This design was run with a modified .lib file in place of the original IHP SG13G2 PDK's. Gate delays, capacitances and power were changed (see the excerpt below), so these are not the results of the original IHP SG13G2. The PDK's .lef, .gds and wire RC files are unchanged.

## src/rtl/pipe_pkg.sv

```systemverilog
`default_nettype none
// ============================================================================
// Module   : pipe_pkg
// Purpose  : Shared pipeline definitions. It holds the control-bundle bit map,
//            the default field widths, and the EX/MEM bundle struct that is
//            reused by the neighbouring pipeline stages.
// Revision : 1.0 - initial release
// ============================================================================
package pipe_pkg;

  // Control bundle bit map
  localparam int CTRL_MEMWR    = 0;
  localparam int CTRL_BRANCH   = 1;
  localparam int CTRL_JUMP     = 2;
  localparam int CTRL_MEMTOREG = 3;
  localparam int CTRL_REGWR    = 4;
  localparam int CTRL_W        = 5;

  // Default field widths of the EX/MEM bundle
  localparam int EXMEM_DATA_W = 32;
  localparam int EXMEM_RD_W   = 5;

  // Width of the optional performance counters
  localparam int PERF_CNT_W = 32;

  typedef struct packed {
    logic [CTRL_W-1:0]       ctrl;
    logic                    zero;
    logic [EXMEM_RD_W-1:0]   rd;
    logic [EXMEM_DATA_W-1:0] busB;
    logic [EXMEM_DATA_W-1:0] alu;
    logic [EXMEM_DATA_W-1:0] target;
  } exmem_bundle_t;

endpackage
`default_nettype wire

```

## src/rtl/pipe_skid_buf.sv

```systemverilog
`default_nettype none
// ============================================================================
// Module   : pipe_skid_buf
// Purpose  : Generic WIDTH-bit, 2-entry valid/ready skid buffer with flush.
//            It updates on the falling clock edge. Entry M drives the output.
//            Entry S absorbs one extra word when the consumer stalls, so the
//            upstream ready signal can be a plain register.
// Ports    : clk, rst_n (async, active-low), i_flush,
//            i_valid/o_ready/i_data  - upstream side
//            o_valid/i_ready/o_data  - downstream side
// Revision : 1.0 - initial release
// ============================================================================
module pipe_skid_buf #(
  parameter int               WIDTH          = 8,
  // Bits of the stored words that flush forces to zero
  parameter logic [WIDTH-1:0] FLUSH_CLR_MASK = '0
) (
  input  logic             clk,
  input  logic             rst_n,
  input  logic             i_flush,
  input  logic             i_valid,
  output logic             o_ready,
  input  logic [WIDTH-1:0] i_data,
  output logic             o_valid,
  input  logic             i_ready,
  output logic [WIDTH-1:0] o_data
);

  logic             r_m_valid;
  logic             r_s_valid;
  logic [WIDTH-1:0] r_m_data;
  logic [WIDTH-1:0] r_s_data;
  logic             w_accept;

  // Ready depends only on skid occupancy, so it has no combinational path
  // from i_ready.
  assign w_accept = i_valid && !r_s_valid;

  always_ff @(negedge clk or negedge rst_n) begin
    if (!rst_n) begin
      r_m_valid <= 1'b0;
      r_s_valid <= 1'b0;
      r_m_data  <= '0;
      r_s_data  <= '0;
    end else if (i_flush) begin
      // Flush wins over every other event, and any word offered now is lost.
      r_m_valid <= 1'b0;
      r_s_valid <= 1'b0;
      r_m_data  <= r_m_data & ~FLUSH_CLR_MASK;
      r_s_data  <= r_s_data & ~FLUSH_CLR_MASK;
    end else if (!r_m_valid) begin
      if (w_accept) begin
        r_m_valid <= 1'b1;
        r_m_data  <= i_data;
      end
    end else if (r_s_valid) begin
      // Skid full: the upstream was held off, so only a drain can move data.
      if (i_ready) begin
        r_m_data  <= r_s_data;
        r_s_valid <= 1'b0;
      end
    end else begin
      if (i_ready) begin
        if (w_accept) begin
          r_m_data <= i_data;
        end else begin
          r_m_valid <= 1'b0;
        end
      end else if (w_accept) begin
        r_s_data  <= i_data;
        r_s_valid <= 1'b1;
      end
    end
  end

  assign o_ready = ~r_s_valid;
  assign o_valid = r_m_valid;
  assign o_data  = r_m_data;

endmodule
`default_nettype wire

```

## src/rtl/ex_mem_stage.sv

```systemverilog
`default_nettype none
// ============================================================================
// Module   : ex_mem_stage
// Purpose  : Elastic EX/MEM pipeline stage. It is a 2-entry skid buffer with
//            flush that updates on the falling clock edge. Control and zero
//            are masked to 0 on bubbles, so MEM never writes on an empty slot.
// Ports    : CLK, Resetn (async, active-low), flush
//            in_valid/in_ready, ctrl_i, zero_i, rd_i, busB_i, alu_i, target_i
//            out_valid/out_ready, ctrl_o, zero_o, rd_o, busB_o, alu_o, target_o
//            stall_cnt_o, flush_cnt_o (only with EX_MEM_STAGE_PERF_EN)
// Options  : `define EX_MEM_STAGE_PERF_EN adds saturating stall/flush counters
// Revision : 1.0 - initial release
// ============================================================================
module ex_mem_stage
  import pipe_pkg::*;
#(
  parameter int DATA_W = 32,
  parameter int RD_W   = 5,
  parameter int CTRL_W = 5
) (
  input  logic              CLK,
  input  logic              Resetn,
  input  logic              flush,
  input  logic              in_valid,
  output logic              in_ready,
  input  logic [CTRL_W-1:0] ctrl_i,
  input  logic              zero_i,
  input  logic [RD_W-1:0]   rd_i,
  input  logic [DATA_W-1:0] busB_i,
  input  logic [DATA_W-1:0] alu_i,
  input  logic [DATA_W-1:0] target_i,
  output logic              out_valid,
  input  logic              out_ready,
  output logic [CTRL_W-1:0] ctrl_o,
  output logic              zero_o,
  output logic [RD_W-1:0]   rd_o,
  output logic [DATA_W-1:0] busB_o,
  output logic [DATA_W-1:0] alu_o,
  output logic [DATA_W-1:0] target_o
`ifdef EX_MEM_STAGE_PERF_EN
  ,
  output logic [31:0]       stall_cnt_o,
  output logic [31:0]       flush_cnt_o
`endif
);

  localparam int c_w = CTRL_W + 1 + RD_W + 3 * DATA_W;
  // Flush clears the ctrl and zero fields, which sit in the top bits of the
  // packed word. The data fields may keep stale values.
  localparam logic [c_w-1:0] c_clr_mask =
    {{(CTRL_W + 1){1'b1}}, {(c_w - CTRL_W - 1){1'b0}}};

  logic [c_w-1:0]    w_in_data;
  logic [c_w-1:0]    w_out_data;
  logic              w_out_valid;
  logic [CTRL_W-1:0] w_ctrl;
  logic              w_zero;

  assign w_in_data = {ctrl_i, zero_i, rd_i, busB_i, alu_i, target_i};

  pipe_skid_buf #(
    .WIDTH          (c_w),
    .FLUSH_CLR_MASK (c_clr_mask)
  ) u_skid (
    .clk     (CLK),
    .rst_n   (Resetn),
    .i_flush (flush),
    .i_valid (in_valid),
    .o_ready (in_ready),
    .i_data  (w_in_data),
    .o_valid (w_out_valid),
    .i_ready (out_ready),
    .o_data  (w_out_data)
  );

  assign {w_ctrl, w_zero, rd_o, busB_o, alu_o, target_o} = w_out_data;

  assign out_valid = w_out_valid;
  assign ctrl_o    = w_out_valid ? w_ctrl : '0;
  assign zero_o    = w_out_valid & w_zero;

`ifdef EX_MEM_STAGE_PERF_EN
  logic [PERF_CNT_W-1:0] r_stall_cnt;
  logic [PERF_CNT_W-1:0] r_flush_cnt;

  // If M is empty, S is also empty, so out_valid tells us whether a flush
  // kills anything.
  always_ff @(negedge CLK or negedge Resetn) begin
    if (!Resetn) begin
      r_stall_cnt <= '0;
      r_flush_cnt <= '0;
    end else begin
      if (w_out_valid && !out_ready && (r_stall_cnt != '1)) begin
        r_stall_cnt <= r_stall_cnt + 1'b1;
      end
      if (flush && w_out_valid && (r_flush_cnt != '1)) begin
        r_flush_cnt <= r_flush_cnt + 1'b1;
      end
    end
  end

  assign stall_cnt_o = r_stall_cnt;
  assign flush_cnt_o = r_flush_cnt;
`endif

endmodule
`default_nettype wire

```

## config.mk

```make
export PLATFORM = ihp-sg13g2
export DESIGN_NAME = ex_mem_stage
export DESIGN_NICKNAME = d
export VERILOG_FILES = /design/src/rtl/pipe_pkg.sv /design/src/rtl/pipe_skid_buf.sv /design/src/rtl/ex_mem_stage.sv
export SDC_FILE = /design/constraint.sdc
export NUM_CORES = 1
export LEC_CHECK = 0
export BUFFER_PORTS_ARGS = -buffer_cell sg13g2_buf_2
export CAP_MARGIN = 0
export CORE_MARGIN = 20
export CORE_UTILIZATION = 55
export CTS_CLUSTER_SIZE = 6
export DETAILED_ROUTE_END_ITERATION = 12
export LIB_FILES = /design/modified/sg13g2_stdcell_typ_1p20V_25C.lib
export PLACE_DENSITY = 0.87
export REMOVE_ABC_BUFFERS = 1
export SETUP_SLACK_MARGIN = 0.05
export SKIP_CTS_REPAIR_TIMING = 1
export SLEW_MARGIN = 15
export SYNTH_ARGS = -nofsm -noshare
export SYNTH_HDL_FRONTEND = slang
export SYNTH_SLANG_ARGS = --single-unit
```

## constraint.sdc

```tcl
create_clock -name CLK -period 1.5 [get_ports CLK]
set_input_delay 0.15 -clock CLK [delete_from_list [all_inputs] [get_ports CLK]]
set_output_delay 0.15 -clock CLK [all_outputs]
set_load 0.01 [all_outputs]
```

## ihp-sg13g2_excerpts/config.mk

```make
# From ihp-sg13g2/config.mk (excerpt)
# A value set with ?= is a default, which the design's own settings replace.
export DONT_USE_CELLS += \
sg13g2_lgcp_1 \
sg13g2_sighold \
sg13g2_slgcp_1 \
sg13g2_dfrbp_2
export CORE_MARGIN ?= 17.5
export PLACE_DENSITY ?= 0.65
export MIN_ROUTING_LAYER    ?= Metal2
export MAX_ROUTING_LAYER    ?= Metal5
```

## ihp-sg13g2_excerpts/tech.lef

```lef
# From ihp-sg13g2/lef/sg13g2_tech.lef (excerpt)
LAYER Metal1
  TYPE ROUTING ;
  DIRECTION HORIZONTAL ;
  PITCH 0.42 ;
  WIDTH 0.16 ;
END Metal1
LAYER Metal2
  TYPE ROUTING ;
  DIRECTION VERTICAL ;
  PITCH 0.48 ;
  WIDTH 0.20 ;
END Metal2
LAYER Metal3
  TYPE ROUTING ;
  DIRECTION HORIZONTAL ;
  PITCH 0.42 ;
  WIDTH 0.20 ;
END Metal3
LAYER Metal4
  TYPE ROUTING ;
  DIRECTION VERTICAL ;
  PITCH 0.48 ;
  WIDTH 0.20 ;
END Metal4
LAYER Metal5
  TYPE ROUTING ;
  DIRECTION HORIZONTAL ;
  PITCH 0.42 ;
  WIDTH 0.20 ;
END Metal5
# From ihp-sg13g2/lef/sg13g2_stdcell.lef (excerpt)
SITE CoreSite
  CLASS CORE ;
  SIZE 0.48 BY 3.78 ;
END CoreSite
```

## ihp-sg13g2_excerpts/setRC.tcl

```tcl
# From ihp-sg13g2/setRC.tcl (excerpt)
# Resistance in kohm and capacitance in pF, per um of wire. Final timing uses extracted values instead.
set_layer_rc -layer Metal2 -resistance 2.53519E-03 -capacitance 1.69121E-04
set_layer_rc -layer Metal3 -resistance 1.54329E-03 -capacitance 1.82832E-04
set_layer_rc -layer Metal4 -resistance 6.31424E-04 -capacitance 1.66454E-04
set_layer_rc -layer Metal5 -resistance 6.84051E-04 -capacitance 8.57431E-05
set_wire_rc -signal -resistance 2.07259E-03 -capacitance 1.73072E-04
set_wire_rc -clock -resistance 2.48603E-03 -capacitance 1.44812E-04
```

## ihp-sg13g2_excerpts/modified/cells.lib

```liberty
/* Modified .lib (not the original IHP SG13G2 values) */
/* Excerpt of the modified library that the flow read. It holds, for a selection of cell families,
   the type with the most total area after synthesis of the first run. The tables are samples, cut
   to their first index points. Other cells, attributes and tables are omitted. */
/* /design/modified/sg13g2_stdcell_typ_1p20V_25C.lib (modified) */
library (sg13g2_stdcell_typ_1p20V_25C) {
  delay_model : table_lookup;
  capacitive_load_unit (1,pf);
  leakage_power_unit : "1pW";
  time_unit : "1ns";
  voltage_unit : "1V";
  nom_voltage : 1.2;
  power_lut_template (POWER_7x7ds1) {
    variable_1 : input_transition_time;
    variable_2 : total_output_net_capacitance;
  }
  lu_table_template (TIMING_DELAY_7x7ds1) {
    variable_1 : input_net_transition;
    variable_2 : total_output_net_capacitance;
  }
  power_lut_template (passive_POWER_7x1ds1) {
    variable_1 : input_transition_time;
  }
  cell (sg13g2_a22oi_1) {
    area : 10.8486;
    cell_leakage_power : 123.59;
    pin (Y) {
      direction : "output";
      function : "!((A1*A2)+(B1*B2))";
      max_capacitance : 0.3;
      timing () {
        related_pin : "A1";
        timing_sense : negative_unate;
        timing_type : combinational;
        cell_rise (TIMING_DELAY_7x7ds1) {
          index_1 ("0.0186, 0.0966, 0.174");
          index_2 ("0.001, 0.0234");
          values ( \
            "0.0573198, 0.196683", \
            "0.0869497, 0.231987", \
            "0.10457, 0.261374" \
          );
        }
      }
      internal_power () {
        related_pin : "B2";
        rise_power (POWER_7x7ds1) {
          index_1 ("0.0186, 0.0966");
          index_2 ("0.001, 0.0234, 0.039");
          values ( \
            "0.00230992, 0.00252804, 0.00251751", \
            "0.00207353, 0.00232619, 0.00238012" \
          );
        }
      }
    }
    pin (A1) {
      direction : "input";
      capacitance : 0.00242082;
    }
    pin (A2) {
      direction : "input";
      capacitance : 0.00241464;
    }
    pin (B1) {
      direction : "input";
      capacitance : 0.00236954;
    }
    pin (B2) {
      direction : "input";
      capacitance : 0.002352;
    }
  }
  cell (sg13g2_and2_1) {
    area : 9.072;
    cell_leakage_power : 114.216;
    pin (X) {
      direction : "output";
      function : "(A*B)";
      max_capacitance : 0.3;
      timing () {
        related_pin : "A";
        timing_sense : positive_unate;
        timing_type : combinational;
        cell_rise (TIMING_DELAY_7x7ds1) {
          index_1 ("0.0186, 0.0966");
          index_2 ("0.001, 0.0234");
          values ( \
            "0.0550269, 0.112118", \
            "0.0817444, 0.139643" \
          );
        }
      }
    }
    pin (A) {
      direction : "input";
      capacitance : 0.0020849;
    }
    pin (B) {
      direction : "input";
      capacitance : 0.00207962;
    }
  }
  cell (sg13g2_buf_1) {
    area : 7.2576;
    cell_leakage_power : 81.6346;
    pin (X) {
      direction : "output";
      function : "A";
      max_capacitance : 0.3;
      timing () {
        related_pin : "A";
        timing_sense : positive_unate;
        timing_type : combinational;
        cell_rise (TIMING_DELAY_7x7ds1) {
          index_1 ("0.0186, 0.0966");
          index_2 ("0.001, 0.0234");
          values ( \
            "0.0705753, 0.163747", \
            "0.117824, 0.211904" \
          );
        }
      }
    }
    pin (A) {
      direction : "input";
      capacitance : 0.00235393;
    }
  }
  cell (sg13g2_dfrbpq_1) {
    area : 48.9888;
    cell_leakage_power : 362.466;
    pin (Q) {
      direction : "output";
      function : "IQ";
      max_capacitance : 0.3;
      timing () {
        related_pin : "CLK";
        timing_sense : non_unate;
        timing_type : rising_edge;
        cell_rise (TIMING_DELAY_7x7ds1) {
          index_1 ("0.0186, 0.0966, 0.174");
          index_2 ("0.001, 0.0234, 0.039");
          values ( \
            "0.211021, 0.299101, 0.357577", \
            "0.261742, 0.350598, 0.409231", \
            "0.296395, 0.385088, 0.443706" \
          );
        }
      }
    }
    pin (CLK) {
      direction : "input";
      capacitance : 0.00285277;
      internal_power () {
        rise_power (passive_POWER_7x1ds1) {
          index_1 ("0.0186, 0.0966, 0.174");
          values ( \
            "0.012041, 0.0116199, 0.0116487" \
          );
        }
      }
    }
    pin (D) {
      direction : "input";
      capacitance : 0.00146221;
    }
    pin (RESET_B) {
      direction : "input";
      capacitance : 0.00523926;
    }
    ff (IQ,IQN) {
      clear : "RESET_B'";
      clocked_on : "CLK";
      next_state : "D";
    }
  }
  cell (sg13g2_inv_1) {
    area : 5.4432;
    cell_leakage_power : 66.1534;
    pin (Y) {
      direction : "output";
      function : "!(A)";
      max_capacitance : 0.3;
      timing () {
        related_pin : "A";
        timing_sense : negative_unate;
        timing_type : combinational;
        cell_rise (TIMING_DELAY_7x7ds1) {
          index_1 ("0.0186, 0.0966, 0.174");
          index_2 ("0.001, 0.0234");
          values ( \
            "0.0283793, 0.117158", \
            "0.0549701, 0.175783", \
            "0.0682538, 0.222221" \
          );
        }
      }
    }
    pin (A) {
      direction : "input";
      capacitance : 0.0026954;
    }
  }
  cell (sg13g2_mux2_1) {
    area : 18.144;
    cell_leakage_power : 157.657;
    pin (X) {
      direction : "output";
      function : "(!S*A0)+(S*A1)";
      max_capacitance : 0.3;
      timing () {
        related_pin : "A0";
        timing_sense : positive_unate;
        timing_type : combinational;
        cell_rise (TIMING_DELAY_7x7ds1) {
          index_1 ("0.0186, 0.0966, 0.174");
          index_2 ("0.001, 0.0234");
          values ( \
            "0.0637652, 0.120764", \
            "0.0924288, 0.149696", \
            "0.111934, 0.169922" \
          );
        }
      }
      internal_power () {
        related_pin : "S";
        rise_power (POWER_7x7ds1) {
          index_1 ("0.0186, 0.0966, 0.174");
          index_2 ("0.001, 0.0234, 0.039");
          values ( \
            "0.0114367, 0.0119163, 0.0119509", \
            "0.0113216, 0.0117769, 0.0118505", \
            "0.0112823, 0.0116484, 0.011726" \
          );
        }
      }
    }
    pin (A0) {
      direction : "input";
      capacitance : 0.00255811;
    }
    pin (A1) {
      direction : "input";
      capacitance : 0.00265384;
    }
    pin (S) {
      direction : "input";
      capacitance : 0.00464629;
    }
  }
  cell (sg13g2_nand2b_1) {
    area : 9.072;
    cell_leakage_power : 100.322;
    pin (Y) {
      direction : "output";
      function : "!(!A_N*B)";
      max_capacitance : 0.3;
      timing () {
        related_pin : "A_N";
        timing_sense : positive_unate;
        timing_type : combinational;
        cell_rise (TIMING_DELAY_7x7ds1) {
          index_1 ("0.0186, 0.0966");
          index_2 ("0.001, 0.0234, 0.039");
          values ( \
            "0.0588616, 0.132846, 0.182025", \
            "0.0965484, 0.171178, 0.220568" \
          );
        }
      }
    }
    pin (A_N) {
      direction : "input";
      capacitance : 0.00257851;
    }
    pin (B) {
      direction : "input";
      capacitance : 0.00347918;
    }
  }
  cell (sg13g2_nor2_1) {
    area : 7.2576;
    cell_leakage_power : 85.4112;
    pin (Y) {
      direction : "output";
      function : "!(A+B)";
      max_capacitance : 0.3;
      timing () {
        related_pin : "A";
        timing_sense : negative_unate;
        timing_type : combinational;
        cell_rise (TIMING_DELAY_7x7ds1) {
          index_1 ("0.0186, 0.0966");
          index_2 ("0.001, 0.0234");
          values ( \
            "0.0469816, 0.193667", \
            "0.0734839, 0.228525" \
          );
        }
      }
    }
    pin (A) {
      direction : "input";
      capacitance : 0.00255417;
    }
    pin (B) {
      direction : "input";
      capacitance : 0.00245201;
    }
  }
  cell (sg13g2_o21ai_1) {
    area : 9.072;
    cell_leakage_power : 119.042;
    pin (Y) {
      direction : "output";
      function : "!((A1+A2)*B1)";
      max_capacitance : 0.3;
      timing () {
        related_pin : "A1";
        timing_sense : negative_unate;
        timing_type : combinational;
        cell_rise (TIMING_DELAY_7x7ds1) {
          index_1 ("0.0186, 0.0966, 0.174");
          index_2 ("0.001, 0.0234");
          values ( \
            "0.0969202, 0.324259", \
            "0.138255, 0.371246", \
            "0.165132, 0.411459" \
          );
        }
      }
    }
    pin (A1) {
      direction : "input";
      capacitance : 0.00249495;
    }
    pin (A2) {
      direction : "input";
      capacitance : 0.00247204;
    }
    pin (B1) {
      direction : "input";
      capacitance : 0.00237513;
    }
  }
  cell (sg13g2_or2_1) {
    area : 9.072;
    cell_leakage_power : 79.2775;
    pin (X) {
      direction : "output";
      function : "(A+B)";
      max_capacitance : 0.3;
      timing () {
        related_pin : "A";
        timing_sense : positive_unate;
        timing_type : combinational;
        cell_rise (TIMING_DELAY_7x7ds1) {
          index_1 ("0.0186, 0.0966, 0.174");
          index_2 ("0.001, 0.0234, 0.039");
          values ( \
            "0.0496027, 0.10766, 0.145881", \
            "0.0823068, 0.140825, 0.179092", \
            "0.103397, 0.16268, 0.200912" \
          );
        }
      }
    }
    pin (A) {
      direction : "input";
      capacitance : 0.00224656;
    }
    pin (B) {
      direction : "input";
      capacitance : 0.00209038;
    }
  }
}
```

(results with the modified .lib)
Yosys cells after proc, flatten, opt, wreduce, memory -nomap -nowiden
Index checks and enable logic that the tools add are counted.

Register bits: 216. Bits of input ports: 112. Word-level logic and storage cells: 43.

Equality and inequality tests: 4. Mux-type cells: 22. Bitwise gates (word level): 4. Reductions and logical operators: 7.

Operators by type and width (count): 2-to-1 mux 107 bit (11); 2-to-1 mux 1 bit (10); inequality test 2 bit (second input constant) (3); 2-to-1 mux 5 bit (1); AND reduction 5 bit (1); AND reduction 4 bit (1); nonzero test 2 bit (2); inequality test 3 bit (second input constant) (1); inverter 1 bit (3); AND reduction 2 bit (1); bitwise AND 1 bit (1); logical AND 1 bit (1); zero test 1 bit (1).

Longest topological paths before layout
Gate-level depths: netlist of the first run.

Depth in word-level cells: 7. Gate-level depth with buffers: 9. Mapped depth without buffers: 4.

By module
From an unflattened synthesis of the first run, not the netlist that was laid out.

Cells, all modules: 885. Area, all modules: 18598.7 um2.

Modules (own cells, without submodules): pipe_skid_buf (times used 1, cells an instance 879, area each 18544.3 um2, sequential area each 10581.6 um2); ex_mem_stage (times used 1, cells an instance 6, area each 54.4 um2, sequential area each 0.0 um2).

Cells and area after synthesis of the first run, for the excerpt's cell types
Instances and area: dfrbpq_1 (count 216, area 10581.6 um2); mux2_1 (count 101, area 1832.5 um2); a22oi_1 (count 108, area 1171.6 um2); o21ai_1 (count 115, area 1043.3 um2); buf_1 (count 130, area 943.5 um2); nand2b_1 (count 104, area 943.5 um2); inv_1 (count 110, area 598.8 um2); and2_1 (count 7, area 63.5 um2); or2_1 (count 5, area 45.4 um2); nor2_1 (count 5, area 36.3 um2); types not in the excerpt (11) (count 58, area 843.7 um2); all cells (count 959, area 18103.6 um2).

(results with the modified .lib)
==> key figures, run 1 <==
Status
  • Outcome: finished with violations
  • Failing checks: setup timing

Drt
  • DR vias/cell: ~6.4
  • Drt drc: 0
  • Detailed Route WL: 53800 µm
  • Post-route antenna net violation count: 0
  • Iter 0 DRT Violations: 961
  • Detailed-router iteration count before antenna repair: 5
  • WL/cell: around 35 µm
  • Via count: around 10000

STA
  • Worst Skew: between 0.05 and 0.06 ns
  • Final Max Slew Viols: 0
  • Fin. Hold Viols: 0
  • Final setup violation count: between 300 and 400
  • Worst Tran Pin Value: 0.2871 ns
  • Max_slew headroom: 88.55%
  • Final worst setup slack: -0.5953 ns
  • Unrepaired setup endpoints after global routing: yes
  • Max-fanout violation count: 0
  • Post-Route Setup TNS: -75.68 ns
  • WHS: ~0.37 ns

Clock tree
  • Worst-path clk slew: about 0.04 ns
  • CTS tree: built
  • Clock sinks: 216
  • H-tree levels: 3
  • Worst skew pair latency: 0.57 ns
  • CTS Root Buffer Type: buf_8
  • Total CTS buffers: 45
  • Clock Path Buffers: 3

Floorplanning
  • Die area: between 40000 and 50000 µm²
  • Die extent in x: ~220 µm
  • Tap Cells: 0
  • Core ar.: about 32000 µm²
  • IO Count: ~220
  • Chip height: 221.4 µm
  • Starting Density: between 50% and 60%
  • FP Rows: 47

Finish
  • Fin area: roughly 28000 µm²
  • # fillers: 833
  • Synth-to-layout area growth: 54.43%
  • Final core occ: 86.98%
  • Nets: between 1500 and 2000
  • Antenna cells: 0
  • Share of layout cells above drive strength 1: between 30% and 40%

Placement
  • Port-buffer cells: between 200 and 250
  • Dpl cell area: ~21000 µm²
  • Detailed placement HPWL: 30180 µm
  • Setup WS pre-CTS: -1.756 ns
  • GP Congestion: 0.5653

Run
  • MaxCap Viol Count: 0

Synth
  • Post-synthesis sequential area ratio: approximately 58%
  • Top-area cell type share of the netlist area: around three fifths
  • Distinct cells, synth: 21
  • Synthesized area: 18110 µm²
  • Top cells by area, synth: dfrbpq_1 58%, mux2_1 10%, a22oi_1 6.5%, o21ai_1 5.8%, buf_1 5.2%
  • Yosys Warn Count: 1
  • Synth area leader: dfrbpq_1
  • Synth Register Bits: about 220
  • Avg Inst Size Synth: between 15 and 20 µm²
  • Syn Inst Count: 959

Setup path
  • Setup CP Type: flip-flop to primary output
  • Worst Setup End Kind: primary output
  • CP Data Required Time: 1.35 ns
  • Worst Setup Start Kind: flip-flop
  • Crit path max fanout: 6
  • Arrival @ worst endpoint: just under 2 ns

Global routing
  • Total track usage: between 10 and 15%
  • Largest net degree at the start of global routing: 9
  • Initial antenna violation count: 0
  • First-pass GRT wire length: between 60000 and 70000 µm
  • Vias in the first global route: about 9000
  • GR Overflow Total: 0

Pwr
  • Worst VDD drop: 0.01044 V
  • PD cells: 754.1 nW/µm²
  • Lkg Pwr: around 450 nW

Worst hold path
  • Worst hold path type: flip-flop to flip-flop
critical path, stage by stage (launching register included):
cell and delay [ns]:
dfrbpq_2 0.32, buf_8 0.16, and2_2 0.10, buf_8 0.10
per-layer routing:
metal	up-vias	wire, µm	share of wire (%)	GRT usage, %
Metal5	-	12	0.022	0
Metal4	4	5267	9.8	0.5609
Metal3	720	19790	37	16.13
Metal2	4731	28730	53	30.80
Metal1	4500	-	-	-
power by group:
group | internal, mW | switching [mW]
registers | 10.3 | 0.560
clock network | 4.12 | 3.24
logic | 1.72 | 1.20
registers in the layout, indices dropped and copies added (netlist names):
name and cells:
u_skid.r_s_valid 1, u_skid.o_valid 1, u_skid.o_data 107, u_skid.r_s_data 107
stage by stage:
step	std cells	power (mW)
4_1_cts	1462	19.73
2_1_floorplan	792	12.26
3_5_place_dp	1198	13.41
6_report	1550	21.09
3_3_place_gp	1194	13.27
5_1_grt	1550	21.77
cell families (layout without fill, tap and decap cells):
family	after synthesis	after routing	share of synthesized area, %
flops	216	216	58.45
simple gates	133	133	6.635
compound gates	232	232	12.89
mux	101	101	10.12
buf+inv	277	868	11.91
worst paths after layout:
path / cells after the start / slack (ns) / startpoint / to
max in group asynchronous: 3 / 0.18 / Resetn / u_skid.o_data[75]
min reg2reg: 1 / 0.37 / u_skid.r_s_data[68] / u_skid.r_s_data[68]
max reg2reg: 9 / -0.32 / u_skid.r_s_valid / u_skid.r_s_data[63]
min: 1 / 0.37 / u_skid.r_s_data[68] / u_skid.r_s_data[68]
max: 3 / -0.60 / u_skid.o_valid / ctrl_o[4]
min in group asynchronous: 3 / 1.02 / Resetn / u_skid.o_data[77]
cells in the mapped netlist:
| master | count |
|---|---|
| dfrbpq_1 | 216 |
| buf_1 | 130 |
| o21ai_1 | 115 |
| inv_1 | 110 |
| a22oi_1 | 108 |
| nand2b_1 | 104 |
| mux2_1 | 101 |
| buf_8 | 18 |
| buf_2 | 16 |
| and2_1 | 7 |
| nand2_1 | 7 |
| a221oi_1 | 6 |
| nor2_1 | 5 |
| or2_1 | 5 |
| buf_4 | 3 |
| a21oi_1 | 2 |
| nor2b_2 | 2 |
| a21o_1 | 1 |
| nand3_1 | 1 |
| nor2_2 | 1 |
| nor3_2 | 1 |
placed cells by master, fill, tap and decap left out, types with 2 or more instances in the layout:
master / count
buf_1: 126
a22oi_1: 108
dfrbpq_1: 154
or2_1: 5
buf_4: 10
buf_8: 108
inv_1: 324
nand2b_1: 104
and2_1: 5
o21ai_1: 115
and2_2: 2
nand2_2: 6
nor2_1: 5
buf_2: 195
a221oi_1: 6
nor2b_2: 2
dfrbpq_2: 62
buf_16: 104
mux2_1: 101
area by class of cell:
| cell class | count | area, µm² | area share, % |
|---|---|---|---|
| inverter | 109 | 598.8 | 2.141 |
| timing repair buffer | 494 | 8067 | 28.85 |
| clock inverter | 216 | 1176 | 4.205 |
| sequential | 216 | 10690 | 38.24 |
| clock buffer | 49 | 2027 | 7.248 |
| multi-input combinational | 466 | 5401 | 19.32 |
No activity file was read; power rests on OpenSTA's default activity.
==> run 2, diff against run 1 <==
--- a/config.mk
+++ b/config.mk
@@ -7,11 +7,11 @@
 export LEC_CHECK = 0
 export BUFFER_PORTS_ARGS = -buffer_cell sg13g2_buf_2
 export CAP_MARGIN = 0
-export CORE_MARGIN = 20
 export CORE_UTILIZATION = 55
 export CTS_CLUSTER_SIZE = 6
 export DETAILED_ROUTE_END_ITERATION = 12
 export LIB_FILES = /design/modified/sg13g2_stdcell_typ_1p20V_25C.lib
+export MAX_ROUTING_LAYER = Metal4
 export PLACE_DENSITY = 0.87
 export REMOVE_ABC_BUFFERS = 1
 export SETUP_SLACK_MARGIN = 0.05
(results with the modified .lib)
==> run 2 against run 1 <==
  * Sequential share of layout area is 0.82 points higher
  * Utilization down 1.8 points
  * Total power fell by 1.4%
  * The flow still finishes with violations (setup timing)
  * Largest cell class unchanged
  * Clock-buffer cell count unchanged
  * Highest routed layer is now Metal4
  * Clock skew down 0.0078 ns
  * Routed wire length decreased by 7.1%
  * Final cell count shrank 1.0%
  * Critical path depth unchanged
  * Critical endpoint is now ctrl_o[2]
  * Design area is 2.0% lower
==> key figures, run 2 (synthesized netlist as in run 1, its figures left out) <==
Status
  • Outcome: finished with violations
  • Failing checks: setup timing

STA
  • Unrepaired setup endpoints after global routing: yes
  • Max-fanout violation count: 0
  • Final setup violation count: between 200 and 300
  • Max_slew headroom: around 90%
  • WHS: approximately 0.37 ns
  • Final Max Slew Viols: 0
  • Fin. Hold Viols: 0
  • Final worst setup slack: -0.5983 ns
  • Worst Tran Pin Value: approximately 0.31 ns
  • Worst Skew: 0.04299 ns

Clock tree
  • CTS tree: built
  • Worst skew pair latency: roughly 0.55 ns
  • CTS Root Buffer Type: buf_8
  • Total CTS buffers: 45
  • Clock sinks: ~220
  • H-tree levels: 3
  • Worst-path clk slew: 0.05 ns
  • Clock Path Buffers: 3

Floorplanning
  • FP Rows: 47
  • Core ar.: ~32000 µm²
  • Starting Density: between 50% and 60%
  • Die area: 46850 µm²
  • Die extent in x: between 200 and 250 µm
  • IO Count: around 220
  • Tap Cells: 0
  • Chip height: about 220 µm

Drt
  • Detailed Route WL: ~50000 µm
  • WL/cell: 32.59 µm
  • Metal4 WL: between 3000 and 4000 µm
  • Drt drc: 0
  • Via count: between 9000 and 10000
  • Post-route antenna net violation count: 0
  • DR vias/cell: about 6.1
  • Detailed-router iteration count before antenna repair: 5
  • WL Metal3: 19480 µm
  • Metal2 WL: about 27000 µm
  • Iter 0 DRT Violations: roughly 670

Finish
  • Final core occ: 85.22%
  • Antenna cells: 0
  • Nets: 1644
  • Commonest non-fill, non-tap cell in the layout: inv_1
  • Most frequent cells in the layout: 324 x inv_1, 198 x buf_2, 149 x dfrbpq_1, 122 x buf_8, 115 x o21ai_1
  • Share of layout cells above drive strength 1: between 30% and 40%
  • Synth-to-layout area growth: 51.30%

Setup path
  • Worst Setup Start Kind: flip-flop
  • Worst reg2reg path depth: 8
  • R2R Path End: u_skid.o_data[93]
  • Worst R2R Setup Slack: -0.24 ns
  • Worst Setup End Kind: primary output
  • Crit path max fanout: 6
  • CP Data Required Time: 1.35 ns
  • Setup CP Type: flip-flop to primary output
  • R2r startpoint: u_skid.o_valid
  • Arrival @ worst endpoint: between 1.5 and 2 ns

Worst hold path
  • Hold path cells: 1
  • Worst hold path type: flip-flop to flip-flop
  • Hold worst-path end: u_skid.r_s_data[81]
  • Hold Crit Start: u_skid.r_s_data[81]

Global routing
  • Vias in the first global route: slightly below 9000
  • GR Overflow Total: 0
  • Total track usage: between 10% and 20%
  • Largest net degree at the start of global routing: 9
  • First-pass GRT wire length: 64090 µm
  • Initial antenna violation count: 0

Pwr
  • Worst VDD drop: around 0.020 V
  • PD cells: 759.3 nW/µm²
  • Lkg Pwr: 447.4 nW
  • Tot Pwr: between 20 and 25 mW

Run
  • MaxCap Viol Count: 0

Placement
  • GP Congestion: ~0.69
  • Port-buffer cells: 220
  • Detailed placement HPWL: approximately 30000 µm
[run 2: worst max path at each step]
stage                         startpoint                 to  slack [ns]  cells after the start
after floorplan                 in_valid  u_skid.o_data[68]       -3.83                      3
final                     u_skid.o_valid          ctrl_o[2]       -0.60                      3
after detailed placement        in_valid  u_skid.o_data[99]       -0.91                      9
after CTS                 u_skid.o_valid          ctrl_o[0]       -0.66                      3
after global routing      u_skid.o_valid          ctrl_o[0]       -0.66                      3
after global placement         out_ready   u_skid.o_data[8]       -0.65                      8
[run 2: stage by stage]
| stage | TNS [ns] | setup slack (ns) | area, µm² | std cells |
|---|---|---|---|---|
| floorplan | -664.98 | -3.827 | 16550 | 792 |
| global placement | -186.11 | -0.6453 | 21010 | 1185 |
| detailed placement | -200.89 | -0.9060 | 21020 | 1187 |
| CTS | -62.06 | -0.6640 | 24220 | 1451 |
| global route | -74.08 | -0.6611 | 27400 | 1534 |
| finish | -60.17 | -0.5983 | 27400 | 1534 |
[run 2: area by class of cell]
class / count / area, µm²
sequential: 216 / 10700
timing repair buffer: 478 / 7506
multi-input combinational: 466 / 5387
fill: 895 / 4752
clock buffer: 49 / 2027
clock inverter: 216 / 1176
inverter: 109 / 598.8
[run 2: layer usage]
layer / global-route usage (%) / vias up / share of wire (%)
Metal1: - / 4467 / -
Metal2: 30.25 / 4411 / 53
Metal3: 17.41 / 540 / 39
Metal4: 0.3266 / 0 / 7.7
Metal5: - / - / 0
[run 2: power by group]
part,total [mW],internal (mW),switching (mW)
clock,7.15,4.12,3.03
sequential,10.8,10.3,0.547
combinational,2.84,1.70,1.14
[run 2: worst max-delay path: stages (launching register included)]
cell and delay [ns]:
dfrbpq_2 0.32, buf_8 0.15, and2_1 0.08, buf_2 0.12
==> run 3, diff against run 2 <==
--- a/config.mk
+++ b/config.mk
@@ -7,12 +7,12 @@
 export LEC_CHECK = 0
 export BUFFER_PORTS_ARGS = -buffer_cell sg13g2_buf_2
 export CAP_MARGIN = 0
-export CORE_UTILIZATION = 55
+export CORE_UTILIZATION = 59
 export CTS_CLUSTER_SIZE = 6
 export DETAILED_ROUTE_END_ITERATION = 12
 export LIB_FILES = /design/modified/sg13g2_stdcell_typ_1p20V_25C.lib
 export MAX_ROUTING_LAYER = Metal4
-export PLACE_DENSITY = 0.87
+export PLACE_DENSITY = 0.92
 export REMOVE_ABC_BUFFERS = 1
 export SETUP_SLACK_MARGIN = 0.05
 export SKIP_CTS_REPAIR_TIMING = 1
==> constraint.sdc (replaced) <==
create_clock -name CLK -period 2.49 [get_ports CLK]
set_input_delay 0.249 -clock CLK [delete_from_list [all_inputs] [get_ports CLK]]
set_output_delay 0.249 -clock CLK [all_outputs]
set_load 0.01 [all_outputs]
(results with the modified .lib)
==> run 3 against run 2 <==
  * The run still ends with setup timing unresolved
  * Routed wire length increased by 4.3%
  * Sequential share of layout area increased by 3.0 points
  * Combinational power decreased by 42%
  * Design area decreased by 7.0%
  * Utilization increased by 0.47 points
  * Clock skew increased by 0.010 ns
  * Clock power decreased by 39%
  * Worst hold slack about the same
  * Sequential power decreased by 39%
  * Die area decreased by 5.7%
  * Setup slack improved by 0.56 ns
  * Highest routed layer unchanged
==> key figures, run 3 (synthesized netlist as in run 1, its figures left out) <==
Status
  • Outcome: finished with violations
  • Failing checks: setup timing

Global routing
  • Largest net degree at the start of global routing: 9
  • Vias in the first global route: 9072
  • GR Overflow Total: 0
  • Initial antenna violation count: 0
  • Total track usage: around 18%
  • First-pass GRT wire length: about 68000 µm

Finish
  • Non-filler cells, final: 1495
  • Synth-to-layout area growth: 40.64%
  • Antenna cells: 0
  • Nets: about 1600
  • Most frequent cells in the layout: 324 x inv_1, 176 x buf_2, 143 x dfrbpq_1, 140 x buf_1, 119 x buf_8
  • Share of layout cells above drive strength 1: approximately 28%
  • Commonest non-fill, non-tap cell in the layout: inv_1

Pwr
  • Tot Pwr: ~13 mW
  • Logic pwr share: approximately an eighth
  • Clock power frac: between 30% and 40%
  • PD cells: 493.2 nW/µm²
  • Int Pwr: ~9.6 mW
  • NetSw: slightly below 3 mW
  • Worst VDD drop: between 0.006 and 0.007 V
  • Net switching fraction of the power: 23.41%
  • Sequential Power Share: approximately 52%
  • Lkg Pwr: approximately 390 nW

Clock tree
  • CTS Root Buffer Type: buf_8
  • Worst skew pair latency: about 0.55 ns
  • Clock Path Buffers: 3
  • CTS tree: built
  • Total CTS buffers: 45
  • H-tree levels: 3
  • Clock sinks: around 220
  • Worst-path clk slew: roughly 0.03 ns

Setup path
  • CP Cell Sequence: and2_1, buf_8
  • Arrival @ worst endpoint: ~2.3 ns
  • Worst reg2reg path depth: 6
  • CP Data Required Time: between 2 and 2.5 ns
  • Slowest CP cell: dfrbpq_2
  • CP Buf/Inv Count: 1
  • Crit path max fanout: 8
  • Setup CP Type: flip-flop to primary output
  • Levels on crit path: 2
  • Worst Setup Start Kind: flip-flop
  • CP max stage delay: ~0.31 ns
  • Worst Setup End Kind: primary output
  • Largest delay share family, worst path: flip-flops

STA
  • Worst Tran Pin Value: around 0.37 ns
  • Worst Skew: roughly 0.053 ns
  • Final Max Slew Viols: 0
  • Unrepaired setup endpoints after global routing: yes
  • Post-Route Setup TNS: -0.1505 ns
  • Fin. Hold Viols: 0
  • WHS: ~0.37 ns
  • Max-fanout violation count: 0
  • Final setup violation count: 7
  • Max_slew headroom: approximately 85%
  • Final worst setup slack: -0.03657 ns

Floorplanning
  • Chip height: around 210 µm
  • Die extent in x: about 210 µm
  • FP Rows: between 40 and 50
  • Core ar.: between 20000 and 30000 µm²
  • IO Count: around 220
  • Starting Density: between 60% and 70%
  • Tap Cells: 0
  • Die area: 44180 µm²

Drt
  • Drt drc: 0
  • DR vias/cell: roughly 6.5
  • Detailed Route WL: between 50000 and 60000 µm
  • Iter 0 DRT Violations: about 970
  • Via count: 9777
  • WL/cell: roughly 35 µm
  • Detailed-router iteration count before antenna repair: 5
  • Post-route antenna net violation count: 0

Placement
  • Detailed placement HPWL: about 29000 µm
  • Port-buffer cells: 220
  • GP Congestion: ~0.7
  • Placed cells: 1177

Worst hold path
  • Hold path cells: 1
  • Worst hold path type: flip-flop to flip-flop

Run
  • MaxCap Viol Count: 0
-- run 3: final timing paths --
kind / to / start / slack (ns)
min reg2reg: u_skid.r_s_data[30] / u_skid.r_s_data[30] / 0.37
max in group asynchronous: u_skid.o_data[74] / Resetn / 0.10
min: u_skid.r_s_data[30] / u_skid.r_s_data[30] / 0.37
max reg2reg: u_skid.o_data[93] / u_skid.o_valid / 0.38
max: ctrl_o[3] / u_skid.o_valid / -0.04
min in group asynchronous: u_skid.r_s_data[74] / Resetn / 1.56
-- run 3: cell type report --
cell class / count / area, µm²
flip-flops and latches: 216 / 10710
repair buffers: 439 / 5581
multi-input cells: 466 / 5371
fillers: 838 / 4253
clock buffers: 49 / 2027
clock inverters: 216 / 1176
inverters: 109 / 598.8
-- run 3: power by group through the flow --
stage | clock network [mW] | logic, mW | registers [mW]
floorplan | 0.383 | 0.573 | 6.43
global placement | 0.383 | 1.17 | 6.42
detailed placement | 0.383 | 1.22 | 6.45
CTS | 4.22 | 1.26 | 6.42
global route | 4.63 | 1.75 | 6.58
finish | 4.38 | 1.64 | 6.54
-- run 3: routing by layer --
layer / up-vias / routed length, µm / global-route usage (%)
Metal1: 4385 / - / -
Metal2: 4678 / 26590 / 35.31
Metal3: 714 / 19550 / 18.48
Metal4: 0 / 5987 / 1.170
Metal5: - / 0 / -
-- run 3: stage by stage --
| stage | cell area, µm² | util, % | setup WS [ns] |
|---|---|---|---|
| floorplan | 16550 | - | -3.431 |
| global placement | 20690 | 69.62 | -0.2514 |
| detailed placement | 20730 | 69.76 | -0.4955 |
| CTS | 23930 | 80.52 | -0.1535 |
| global route | 25470 | 85.69 | -0.1168 |
| finish | 25470 | 85.69 | -0.03657 |
